File: src/rtl/lc3_execute_stage.sv
// LC3 pipeline execute stage: operand bypass, ALU, address adder and branch mask,
// with all results registered one cycle toward the writeback/memory stages.
module lc3_execute_stage #(
  parameter bit BYPASS_EN = 1'b1
) (
  input  logic        clock,
  input  logic        reset,
  input  logic        enable_execute,
  input  logic [15:0] IR,
  input  logic [15:0] npc_in,
  input  logic [5:0]  E_control,
  input  logic [1:0]  W_control_in,
  input  logic        Mem_control_in,
  input  logic [15:0] VSR1,
  input  logic [15:0] VSR2,
  input  logic        bypass_alu_1,
  input  logic        bypass_alu_2,
  input  logic        bypass_mem_1,
  input  logic        bypass_mem_2,
  input  logic [15:0] Mem_Bypass_Val,
  output logic [2:0]  sr1,
  output logic [2:0]  sr2,
  output logic [15:0] aluout,
  output logic [15:0] pcout,
  output logic [1:0]  W_control_out,
  output logic        Mem_control_out,
  output logic [15:0] M_data,
  output logic [2:0]  dr,
  output logic [2:0]  NZP,
  output logic [15:0] IR_exec
);

  logic [3:0]  opcode;
  logic [1:0]  alu_op;
  logic [1:0]  pcsel1;
  logic        pcsel2;
  logic        op2sel;
  logic [15:0] op1;
  logic [15:0] op2;
  logic [15:0] alu_b;
  logic [15:0] alu_res;
  logic [15:0] addr_a;
  logic [15:0] addr_b;
  logic [15:0] pc_sum;
  logic [15:0] aluout_next;
  logic [2:0]  nzp_next;

  assign opcode = IR[15:12];
  assign alu_op = E_control[5:4];
  assign pcsel1 = E_control[3:2];
  assign pcsel2 = E_control[1];
  assign op2sel = E_control[0];

  // Stores read their source register through the sr2 port.
  assign sr1 = IR[8:6];
  assign sr2 = (opcode == 4'b0011 || opcode == 4'b0111 || opcode == 4'b1011) ? IR[11:9] : IR[2:0];

  // aluout here is the value still held from the previous instruction.
  always_comb begin
    op1 = VSR1;
    op2 = VSR2;
    if (BYPASS_EN) begin
      if (bypass_alu_1)      op1 = aluout;
      else if (bypass_mem_1) op1 = Mem_Bypass_Val;
      if (bypass_alu_2)      op2 = aluout;
      else if (bypass_mem_2) op2 = Mem_Bypass_Val;
    end
  end

  assign alu_b = op2sel ? op2 : {{11{IR[4]}}, IR[4:0]};

  always_comb begin
    case (alu_op)
      2'b01:   alu_res = op1 & alu_b;
      2'b10:   alu_res = ~op1;
      default: alu_res = op1 + alu_b;
    endcase
  end

  assign addr_a = pcsel2 ? npc_in : op1;

  always_comb begin
    case (pcsel1)
      2'b00:   addr_b = {{5{IR[10]}}, IR[10:0]};
      2'b01:   addr_b = {{7{IR[8]}}, IR[8:0]};
      2'b10:   addr_b = {{10{IR[5]}}, IR[5:0]};
      default: addr_b = 16'h0000;
    endcase
  end

  assign pc_sum = addr_a + addr_b;

  always_comb begin
    aluout_next = pc_sum;
    if (opcode == 4'b0001 || opcode == 4'b0101 || opcode == 4'b1001)
      aluout_next = alu_res;
  end

  always_comb begin
    nzp_next = 3'b000;
    if (opcode == 4'b0000)      nzp_next = IR[11:9];
    else if (opcode == 4'b1100) nzp_next = 3'b111;
  end

  always_ff @(posedge clock or posedge reset) begin
    if (reset) begin
      aluout          <= 16'h0000;
      pcout           <= 16'h0000;
      W_control_out   <= 2'b00;
      Mem_control_out <= 1'b0;
      M_data          <= 16'h0000;
      dr              <= 3'b000;
      NZP             <= 3'b000;
      IR_exec         <= 16'h0000;
    end else if (enable_execute) begin
      aluout          <= aluout_next;
      pcout           <= pc_sum;
      W_control_out   <= W_control_in;
      Mem_control_out <= Mem_control_in;
      M_data          <= op2;
      dr              <= IR[11:9];
      NZP             <= nzp_next;
      IR_exec         <= IR;
    end
  end

endmodule

File: config.mk
export PLATFORM = asap7
export DESIGN_NAME = lc3_execute_stage
export DESIGN_NICKNAME = d
export VERILOG_FILES = /design/src/rtl/lc3_execute_stage.sv
export SDC_FILE = /design/constraint.sdc
export NUM_CORES = 1
export LEC_CHECK = 0
export BUFFER_PORTS_ARGS = -buffer_cell BUFx4_ASAP7_75t_R
export CORE_ASPECT_RATIO = 1.2
export CORE_MARGIN = 3
export CORE_UTILIZATION = 52
export CORNER = TC
export DETAILED_ROUTE_END_ITERATION = 10
export PLACE_DENSITY_LB_ADDON = 0.15
export SETUP_SLACK_MARGIN = 50.0
export SLEW_MARGIN = 30
export SYNTH_ARGS = -nofsm -noshare
export SYNTH_HDL_FRONTEND = slang
export SYNTH_SLANG_ARGS = --single-unit
File: constraint.sdc
# times in ps, capacitances in fF
create_clock -name clock -period 550 [get_ports clock]
set_clock_uncertainty 10 [all_clocks]
set_input_delay 165 -clock clock [delete_from_list [all_inputs] [get_ports clock]]
set_output_delay 165 -clock clock [all_outputs]
set_load 2 [all_outputs]
==> impl_metrics.env, run 1 <==
export IMPL_grt_max_degree=71
export IMPL_flow_area_growth_from_synthesis_pct=36.3
export IMPL_yosys_cell_types_count=46
export IMPL_number_of_iterations_in_the_first_detailed_routing_pass=4
export IMPL_cts_htree_levels=3
export IMPL_grt_total_usage=0.0955
export IMPL_synth_top_cell_area_share=0.241
export IMPL_die_width_um=19.3
export IMPL_hpwlAfterDp_um=2890
export IMPL_fp_dieArea_um2=424
export IMPL_clock_insertion_delay_at_the_later_pin_of_the_skew_report_ps=67
export IMPL_run_status="complete, no violations"
export IMPL_synth_seq_area_share=0.241
export IMPL_power_frac_comb=0.644
export IMPL_post_drt_via_cell_ratio=6.98
export IMPL_pwr_density_cell_mw_per_mm2=5550
export IMPL_final_worst_path_cycle_share=0.943
export IMPL_stdcell_area_um2=150
export IMPL_timing_critical_path_to_type="register"
export IMPL_internal_power_w=0.000505
export IMPL_synthesis_area_per_instance_um2=0.120
export IMPL_synthTopCellsByArea="DFFASRHQNx1_ASAP7_75t_R, NAND2x1_ASAP7_75t_R, AO21x1_ASAP7_75t_R"
export IMPL_nNetsFinal=1396
export IMPL_cts_reportedPaths_clkPinSlew_ps=27
export IMPL_drcViolationCount=0
export IMPL_cts_hold_fix_buffers=0
export IMPL_io_pins=175
export IMPL_hp_class="register to register"
export IMPL_clock_fmax_ghz=1.93
export IMPL_post_place_ws_ps=-53.5
export IMPL_asyncSetResetFlopFracSynth=1.00
export IMPL_fillCellCount=1195
export IMPL_synthesis_instances=918
export IMPL_final_hold_violation_count=0
export IMPL_cpMaxStageDelayCell="OR4x1_ASAP7_75t_R"
export IMPL_worst_endpoint_arrival_ps=556
export IMPL_cts_buffers=9
export IMPL_sequentialPowerShare=0.228
export IMPL_wire_per_inst_um=2.44
export IMPL_cts_buffer_depth=2
export IMPL_cts_root_buf="BUFx4_ASAP7_75t_R"
export IMPL_maxCapViolations=0
export IMPL_route_layer_m2_wl_um=1070
export IMPL_place_area_um2=145
export IMPL_power_frac_clock=0.127
export IMPL_tightestPinTransition_ps=130
export IMPL_synth_top_area_cell="DFFASRHQNx1_ASAP7_75t_R"
export IMPL_tritoncts="built"
export IMPL_setup_worst_path_start_class="primary input"
export IMPL_timing_critical_path_slowest_cell_delay_ps=45
export IMPL_wl_m3_um=1730
export IMPL_power_switching_fraction=0.395
export IMPL_initial_utilization=0.532
export IMPL_net_switching_power_w=0.000330
export IMPL_vias=9901
export IMPL_path_cells="BUFx12f > AND2x4 > AOI211x1 > OR4x1 > INVx2 > FAx1 > MAJx2 > AO221x1 > OA211x2 > OA21x2 > OR3x1 > OA211x2 > XOR2x2 > OA21x2"
export IMPL_setup_viol=0
export IMPL_yosys_warnings=1
export IMPL_final_cell_mix="BUFx4_ASAP7_75t_R, BUFx3_ASAP7_75t_R, NAND2x1_ASAP7_75t_R, INVx1_ASAP7_75t_R, AO21x1_ASAP7_75t_R"
export IMPL_num_antenna_cells=0
export IMPL_layout_commonest_cell="BUFx4_ASAP7_75t_R"
export IMPL_grt_pass1_vias=9017
export IMPL_antenna_left=0
export IMPL_m4RoutedLength_um=476
export IMPL_place_congestion=0.590
export IMPL_fin_total_pwr_w=0.000835
export IMPL_totalWireLength_um=3470
export IMPL_place_port_buffers=174
export IMPL_numClockSinks=70
export IMPL_core_area_um2=207
export IMPL_final_setup_worst_slack_ps=31.4
export IMPL_worstPathRequired_ps=587
export IMPL_die_height_um=22.0
export IMPL_synth_flop_cell="DFFASRHQNx1_ASAP7_75t_R"
export IMPL_critPathKind="primary input to register"
export IMPL_critical_path_peak_fanout=5
export IMPL_post_route_cells_drive_above_1_share=0.517
export IMPL_mappedNetlistArea_um2=110
export IMPL_vdd_drop_max_mv=1.99
export IMPL_layout_min_cycle_time_ps=519
export IMPL_yosys_register_bits=70
export IMPL_grt_setup_unrepaired="yes"
export IMPL_wire_length_of_the_first_global_routing_pass_um=5030
export IMPL_final_max_slew_viols=0
export IMPL_slew_headroom=0.594
export IMPL_overflow=0
export IMPL_multi_input_area_um2=74.6
export IMPL_standard_cell_row_count=58
export IMPL_detail_route_iter0_violations=258
export IMPL_area_sequential_um2=26.5
export IMPL_power_static_leakage_nw=119
synth_stat cells (6+ instances only):
cell type	number
AO21x1_ASAP7_75t_R	93
OA31x2_ASAP7_75t_R	9
BUFx2_ASAP7_75t_R	39
AO221x1_ASAP7_75t_R	19
AO22x1_ASAP7_75t_R	6
INVx1_ASAP7_75t_R	125
AND3x1_ASAP7_75t_R	23
XOR2x2_ASAP7_75t_R	28
NAND2x1_ASAP7_75t_R	127
NOR2x1_ASAP7_75t_R	34
OA211x2_ASAP7_75t_R	41
OA21x2_ASAP7_75t_R	70
MAJx2_ASAP7_75t_R	16
AOI21x1_ASAP7_75t_R	9
BUFx3_ASAP7_75t_R	6
OR2x2_ASAP7_75t_R	18
OR3x1_ASAP7_75t_R	17
AOI211x1_ASAP7_75t_R	14
AND2x2_ASAP7_75t_R	62
XNOR2x2_ASAP7_75t_R	25
AO211x2_ASAP7_75t_R	11
DFFASRHQNx1_ASAP7_75t_R	70
OR4x1_ASAP7_75t_R	8
state kept, by name, indices dropped and copies added (netlist names):
signal           count
pcout               16
dr                   2
M_data              16
IR_exec             14
W_control_out        2
Mem_control_out      1
aluout              16
NZP                  3
logic make-up after synthesis:
group | after synthesis | share of synthesized area
AND/OR/NAND/NOR | 297 | 0.240
XOR/XNOR | 56 | 0.0818
other | 1 | 0.000397
buffers and inverters | 177 | 0.0880
adder cells (fa/ha/maj) | 18 | 0.0227
flip-flops | 70 | 0.241
AO/OA/AOI/OAI | 299 | 0.326
worst paths after layout:
kind                                         from                endpoint  depth (start not counted)  slack (ps)
setup reg to reg            aluout[0]$_DFFE_PP0P_   pcout[14]$_DFFE_PP0P_                         13          52
max in group asynchronous                   reset   aluout[9]$_DFFE_PP0P_                          5         310
hold / removal             M_data[12]$_DFFE_PP0P_  M_data[12]$_DFFE_PP0P_                          1          45
setup / recovery                     bypass_mem_1   pcout[14]$_DFFE_PP0P_                         14          31
min in group asynchronous                   reset  IR_exec[6]$_DFFE_PP0P_                          3         116
hold reg to reg            M_data[12]$_DFFE_PP0P_  M_data[12]$_DFFE_PP0P_                          1          45
critical path: cells and delay by family:
| kind | cells | cell delay [ps] |
|---|---|---|
| simple gates | 3 | 95 |
| xor+xnor | 1 | 36 |
| buf+inv | 2 | 28 |
| fa+ha+maj | 2 | 58 |
| compound gates | 6 | 168 |
power by group through the flow:
stage                     combinational [W]  clock [W]  sequential [W]
after global placement             0.000524          0        0.000194
after detailed placement           0.000527          0        0.000195
final                              0.000538   0.000106        0.000190
after floorplan                    0.000350          0        0.000191
after global routing               0.000560   0.000113        0.000192
after CTS                          0.000535   0.000108        0.000191
routing by layer:
layer  vias up  share of wire  global-route usage
M5           0          0.055              0.0342
M6           0              0                   0
M2        5324           0.31               0.185
M3         652           0.50               0.205
M1        3798              -                   -
M7           -              0                   0
M4         127           0.14              0.0384
per-stage QoR:
stage / hold slack (ps) / TNS (ps) / cells / utilization
after floorplan: 44.0 / -198 / 987 / -
after global placement: 45.5 / -592 / 1387 / 0.700
after detailed placement: 46.2 / -657 / 1387 / 0.700
after CTS: 45.3 / 0 / 1410 / 0.718
after global routing: 47.6 / 0 / 1419 / 0.726
final: 44.9 / 0 / 1419 / 0.726
cell type report:
cell class / instances / share of cell area
repair buffers: 350 / 0.235
tie cells: 70 / 0.0204
clock inverters: 7 / 0.00611
flip-flops and latches: 70 / 0.176
inverters: 127 / 0.0382
clock buffers: 9 / 0.00611
multi-input cells: 670 / 0.496
well taps: 116 / 0.0225
what timing repair did:
item	CTS	global route
pin swaps	19	15
setup endpoints to repair	17	15
gates cloned	1	1
gates resized for setup	36	12
setup buffers	6	6
(Power assumes the default switching activity.)
==> run 2: changes to the inputs <==
--- a/config.mk
+++ b/config.mk
@@ -7,11 +7,10 @@
 export LEC_CHECK = 0
 export BUFFER_PORTS_ARGS = -buffer_cell BUFx4_ASAP7_75t_R
 export CORE_ASPECT_RATIO = 1.2
-export CORE_MARGIN = 3
 export CORE_UTILIZATION = 52
 export CORNER = TC
 export DETAILED_ROUTE_END_ITERATION = 10
-export PLACE_DENSITY_LB_ADDON = 0.15
+export PLACE_DENSITY = 0.8
 export SETUP_SLACK_MARGIN = 50.0
 export SLEW_MARGIN = 30
 export SYNTH_ARGS = -nofsm -noshare
==> impl_metrics.env, run 2 (synthesis gave the netlist of run 1 again) <==
export IMPL_run_status="complete, no violations"
export IMPL_final_worst_path_cycle_share=0.945
export IMPL_reg_top3="M_data (16), aluout (16), pcout (16)"
export IMPL_place_congestion=0.628
export IMPL_timing_critical_path_slowest_cell_delay_ps=41
export IMPL_regToRegSetupSlack_ps=52
export IMPL_cts_root_buf="BUFx4_ASAP7_75t_R"
export IMPL_number_of_iterations_in_the_first_detailed_routing_pass=4
export IMPL_totalWireLength_um=2980
export IMPL_die_height_um=18.0
export IMPL_vias=9773
export IMPL_fin_total_pwr_w=0.000841
export IMPL_cts_hold_fix_buffers=0
export IMPL_critPathTopFamily="compound AO/OA/AOI/OAI gates"
export IMPL_layout_commonest_cell="BUFx4_ASAP7_75t_R"
export IMPL_flow_area_growth_from_synthesis_pct=35.7
export IMPL_final_core_util=0.722
export IMPL_grt_total_usage=0.132
export IMPL_wire_per_inst_um=2.11
export IMPL_vdd_drop_max_mv=1.59
export IMPL_fillCellCount=1176
export IMPL_maxUsedRoutingLayer="M5"
export IMPL_critical_path_peak_fanout=8
export IMPL_pwr_density_cell_mw_per_mm2=5620
export IMPL_die_width_um=15.3
export IMPL_wp_depth=14
export IMPL_critPathKind="primary input to register"
export IMPL_place_port_buffers=174
export IMPL_clock_insertion_delay_at_the_later_pin_of_the_skew_report_ps=67
export IMPL_path_cells="BUFx12f > AND2x4 > AOI211x1 > OR4x1 > INVx1 > FAx1 > MAJx2 > AO221x1 > OA211x2 > OA21x2 > OR3x1 > OA211x2 > XOR2x2 > OA221x2"
export IMPL_grt_setup_unrepaired="yes"
export IMPL_m4RoutedLength_um=366
export IMPL_maxCapViolations=0
export IMPL_antenna_left=0
export IMPL_post_drt_via_cell_ratio=6.94
export IMPL_cts_buffers=9
export IMPL_initial_utilization=0.532
export IMPL_worstPathRequired_ps=587
export IMPL_hp_class="register to register"
export IMPL_wl_m3_um=1560
export IMPL_final_cell_mix="BUFx4_ASAP7_75t_R, BUFx3_ASAP7_75t_R, NAND2x1_ASAP7_75t_R, INVx1_ASAP7_75t_R, AO21x1_ASAP7_75t_R"
export IMPL_cpMostUsedCell="OA211x2_ASAP7_75t_R"
export IMPL_grt_pass1_vias=9123
export IMPL_cts_reportedPaths_clkPinSlew_ps=28
export IMPL_power_static_leakage_nw=119
export IMPL_setup_viol=0
export IMPL_hpwlAfterDp_um=2420
export IMPL_post_place_ws_ps=-55.5
export IMPL_total_buffers_and_inverters_traversed_by_the_critical_path=2
export IMPL_layout_min_cycle_time_ps=520
export IMPL_stdcell_area_um2=150
export IMPL_timing_critical_path_to_type="register"
export IMPL_core_area_um2=207
export IMPL_post_route_cells_drive_above_1_share=0.511
export IMPL_setup_worst_path_start_class="primary input"
export IMPL_slew_headroom=0.662
export IMPL_grt_max_degree=71
export IMPL_clock_fmax_ghz=1.92
export IMPL_drcViolationCount=0
export IMPL_final_hold_violation_count=0
export IMPL_fp_dieArea_um2=275
export IMPL_num_antenna_cells=0
export IMPL_detail_route_iter0_violations=294
export IMPL_overflow=0
export IMPL_route_layer_m2_wl_um=942
export IMPL_r2r_worst_path_cells=13
export IMPL_hold_depth=1
export IMPL_nNetsFinal=1386
export IMPL_numClockSinks=70
export IMPL_wire_length_of_the_first_global_routing_pass_um=4590
export IMPL_final_max_slew_viols=0
export IMPL_standard_cell_row_count=58
export IMPL_io_pins=175
export IMPL_cts_buffer_depth=2
export IMPL_hold_ws_ps=46.7
export IMPL_tightestPinTransition_ps=108
export IMPL_place_area_um2=145
export IMPL_cpMaxStageDelayCell="OR4x1_ASAP7_75t_R"
export IMPL_final_setup_worst_slack_ps=30.4
export IMPL_worst_endpoint_arrival_ps=557
export IMPL_tritoncts="built"
export IMPL_cts_htree_levels=3
run 2: cell types whose count changed in the layout (fill, tap and decap cells not counted), sizes merged:
cell | previous run | this run
INV | 133 | 130
BUF | 359 | 353
CKINVDC | 1 | 0
run 2: stage by stage:
stage | setup TNS (ps) | std cells
2_1_floorplan | -198 | 987
3_3_place_gp | -770 | 1380
3_5_place_dp | -855 | 1380
4_1_cts | 0 | 1403
5_1_grt | 0 | 1409
6_report | 0 | 1409
run 2: path summary, 6_finish.rpt:
path / from / to
max reg2reg: aluout[0]$_DFFE_PP0P_ / aluout[14]$_DFFE_PP0P_
min in group asynchronous: reset / IR_exec[7]$_DFFE_PP0P_
max: bypass_mem_1 / aluout[14]$_DFFE_PP0P_
max in group asynchronous: reset / pcout[15]$_DFFE_PP0P_
min: M_data[7]$_DFFE_PP0P_ / M_data[7]$_DFFE_PP0P_
min reg2reg: M_data[7]$_DFFE_PP0P_ / M_data[7]$_DFFE_PP0P_
run 2: routing by layer:
metal,up-vias,GRT usage
M1,3778,-
M3,710,0.291
M7,-,0
M5,0,0.0342
M4,103,0.0285
M6,0,0
M2,5182,0.287
run 2: cell type report:
type	instances	area, um2	share of cell area
Multi-Input combinational cell	670	74.4	0.497
Timing Repair Buffer	340	34.7	0.232
Sequential cell	70	26.5	0.177
Inverter	127	5.73	0.0383
Tap cell	116	3.38	0.0226
Tie cell	70	3.06	0.0205
Clock buffer	13	1.57	0.0105
Clock inverter	3	0.292	0.00195
run 2: report_power, final:
group / internal, W / switching [W]
clock network: 0.0000556 / 0.0000619
logic: 0.000298 / 0.000235
registers: 0.000169 / 0.0000220
run 2: worst register-to-register path: stages (launching register included):
cell and delay (ps):
DFFASRHQNx1_ASAP7_75t_R 81, NAND2x1_ASAP7_75t_R 31, NOR2x1_ASAP7_75t_R 17, OR4x1_ASAP7_75t_R 40, INVx1_ASAP7_75t_R 17, FAx1_ASAP7_75t_R 26, MAJx2_ASAP7_75t_R 36, AO221x1_ASAP7_75t_R 28
OA211x2_ASAP7_75t_R 38, OA21x2_ASAP7_75t_R 31, OR3x1_ASAP7_75t_R 30, OA211x2_ASAP7_75t_R 38, XOR2x2_ASAP7_75t_R 36, OA221x2_ASAP7_75t_R 22
run 2: repair_timing:
action | in CTS | in global routing
pin swaps | 26 | 12
endpoints found under the setup margin | 23 | 19
resized for setup | 27 | 10
setup buffers | 7 | 4
==> run 3: changes to the inputs <==
--- a/config.mk
+++ b/config.mk
@@ -5,10 +5,11 @@
 export SDC_FILE = /design/constraint.sdc
 export NUM_CORES = 1
 export LEC_CHECK = 0
-export BUFFER_PORTS_ARGS = -buffer_cell BUFx4_ASAP7_75t_R
+export BUFFER_PORTS_ARGS = -buffer_cell BUFx2_ASAP7_75t_R
 export CORE_ASPECT_RATIO = 1.2
 export CORE_UTILIZATION = 52
 export CORNER = TC
+export CTS_BUF_LIST = BUFx4_ASAP7_75t_R BUFx8_ASAP7_75t_R
 export DETAILED_ROUTE_END_ITERATION = 10
 export PLACE_DENSITY = 0.8
 export SETUP_SLACK_MARGIN = 50.0
==> impl_metrics.env, run 3 (synthesis gave the netlist of run 1 again) <==
export IMPL_timing_critical_path_to_type="register"
export IMPL_final_hold_violation_count=0
export IMPL_layout_commonest_cell="BUFx2_ASAP7_75t_R"
export IMPL_post_route_cells_drive_above_1_share=0.518
export IMPL_wire_length_of_the_first_global_routing_pass_um=4600
export IMPL_slew_headroom=0.409
export IMPL_worst_endpoint_arrival_ps=556
export IMPL_clock_insertion_delay_at_the_later_pin_of_the_skew_report_ps=65
export IMPL_hp_class="register to register"
export IMPL_clock_fmax_ghz=1.92
export IMPL_tritoncts="built"
export IMPL_final_cell_mix="BUFx2_ASAP7_75t_R, BUFx3_ASAP7_75t_R, NAND2x1_ASAP7_75t_R, INVx1_ASAP7_75t_R, AO21x1_ASAP7_75t_R"
export IMPL_final_worst_path_cycle_share=0.947
export IMPL_num_antenna_cells=0
export IMPL_count_of_placed_standard_cells_in_the_final_layout_fillers_left_out=1416
export IMPL_cts_buffers=9
export IMPL_wire_per_inst_um=2.13
export IMPL_die_height_um=18.0
export IMPL_vias=9856
export IMPL_core_area_um2=207
export IMPL_critical_path_peak_fanout=5
export IMPL_flow_area_growth_from_synthesis_pct=31.8
export IMPL_drcViolationCount=0
export IMPL_tightestPinTransition_ps=189
export IMPL_grt_pass1_vias=9220
export IMPL_nNetsFinal=1395
export IMPL_setup_tns_ps=0
export IMPL_io_pins=175
export IMPL_cts_buffer_depth=2
export IMPL_detail_route_iter0_violations=273
export IMPL_layout_min_cycle_time_ps=521
export IMPL_numClockSinks=70
export IMPL_standard_cell_row_count=58
export IMPL_critPathKind="primary input to register"
export IMPL_place_area_um2=142
export IMPL_vdd_drop_max_mv=1.81
export IMPL_power_static_leakage_nw=111
export IMPL_die_width_um=15.3
export IMPL_initial_utilization=0.532
export IMPL_grt_max_degree=70
export IMPL_reg_top3="M_data (16), aluout (16), pcout (16)"
export IMPL_setup_worst_path_start_class="primary input"
export IMPL_run_status="complete, no violations"
export IMPL_post_drt_via_cell_ratio=6.96
export IMPL_totalWireLength_um=3020
export IMPL_place_port_buffers=174
export IMPL_fp_dieArea_um2=275
export IMPL_dpl_cell_count=1397
export IMPL_final_max_slew_viols=0
export IMPL_pwr_density_cell_mw_per_mm2=5500
export IMPL_setup_viol=0
export IMPL_cts_root_buf="BUFx4_ASAP7_75t_R"
export IMPL_grt_total_usage=0.133
export IMPL_maxCapViolations=0
export IMPL_final_core_util=0.702
export IMPL_antenna_left=0
export IMPL_fin_total_pwr_w=0.000800
export IMPL_overflow=0
export IMPL_worstPathRequired_ps=585
export IMPL_number_of_iterations_in_the_first_detailed_routing_pass=4
export IMPL_cts_reportedPaths_clkPinSlew_ps=24
export IMPL_fillCellCount=1150
export IMPL_stdcell_area_um2=145
export IMPL_place_congestion=0.619
export IMPL_grt_setup_unrepaired="yes"
export IMPL_hpwlAfterDp_um=2480
export IMPL_cts_htree_levels=3
## run 3: changes by cell type in the layout (fill, tap and decap cells not counted), sizes merged
| cell | before | now |
|---|---|---|
| INV | 130 | 131 |
| BUF | 353 | 359 |
## run 3: worst max-delay path, stage by stage
cell and delay (ps):
BUFx12f_ASAP7_75t_R 14, AND2x4_ASAP7_75t_R 20, AOI211x1_ASAP7_75t_R 12, OR4x1_ASAP7_75t_R 42, INVx1_ASAP7_75t_R 16, FAx1_ASAP7_75t_R 26, MAJx2_ASAP7_75t_R 36, AO221x1_ASAP7_75t_R 28
OA211x2_ASAP7_75t_R 39, OA21x2_ASAP7_75t_R 30, OR3x1_ASAP7_75t_R 29, OA211x2_ASAP7_75t_R 38, XOR2x2_ASAP7_75t_R 36, OA21x2_ASAP7_75t_R 21
## run 3: what timing repair did
action / 4_1_cts / 5_1_grt
endpoints found under the setup margin: 19 / 15
pin swaps: 22 / 27
hold buffers: 0 / 0
setup buffers: 2 / 3
gates resized for setup: 35 / 13
## run 3: through the flow
| step | worst slack (ps) | hold WS, ps |
|---|---|---|
| 3_5_place_dp | -57.2 | 46.8 |
| 5_1_grt | 27.0 | 48.1 |
| 3_3_place_gp | -51.8 | 46.3 |
| 4_1_cts | 34.1 | 46.3 |
| 6_report | 29.3 | 46.6 |
| 2_1_floorplan | -47.3 | 44.0 |
## run 3: per-layer routing
layer / GRT usage / part of all wire / wire, um
M2: 0.285 / 0.32 / 957
M3: 0.292 / 0.52 / 1590
M4: 0.0318 / 0.12 / 365
M5: 0.0345 / 0.038 / 114
M6: 0 / 0 / 0
M7: 0 / 0 / 0
## run 3: layout make-up
type	instances	area (um2)	share of cell area
Tie cell	70	3.06	0.0211
Sequential cell	70	26.5	0.182
Clock buffer	10	1.09	0.00752
Multi-Input combinational cell	670	74.5	0.513
Clock inverter	4	0.292	0.00201
Tap cell	116	3.38	0.0233
Timing Repair Buffer	349	30.8	0.212
Inverter	127	5.72	0.0393
## run 3: power breakdown
part / internal, W / leakage [nW] / switching (W)
Combinational: 0.000276 / 96.8 / 0.000237
Clock: 0.0000382 / 1.62 / 0.0000575
Sequential: 0.000169 / 12.7 / 0.0000227
## run 3: path summary, 6_finish.rpt
kind                                   startpoint                      to  slack [ps]  depth (start not counted)
setup / recovery                     bypass_mem_1   pcout[14]$_DFFE_PP0P_          29                         14
hold reg to reg            M_data[12]$_DFFE_PP0P_  M_data[12]$_DFFE_PP0P_          47                          1
min in group asynchronous                   reset    pcout[1]$_DFFE_PP0P_         122                          2
max in group asynchronous                   reset  M_data[12]$_DFFE_PP0P_         301                          3
setup reg to reg            aluout[0]$_DFFE_PP0P_   pcout[14]$_DFFE_PP0P_          44                         13
hold / removal             M_data[12]$_DFFE_PP0P_  M_data[12]$_DFFE_PP0P_          47                          1
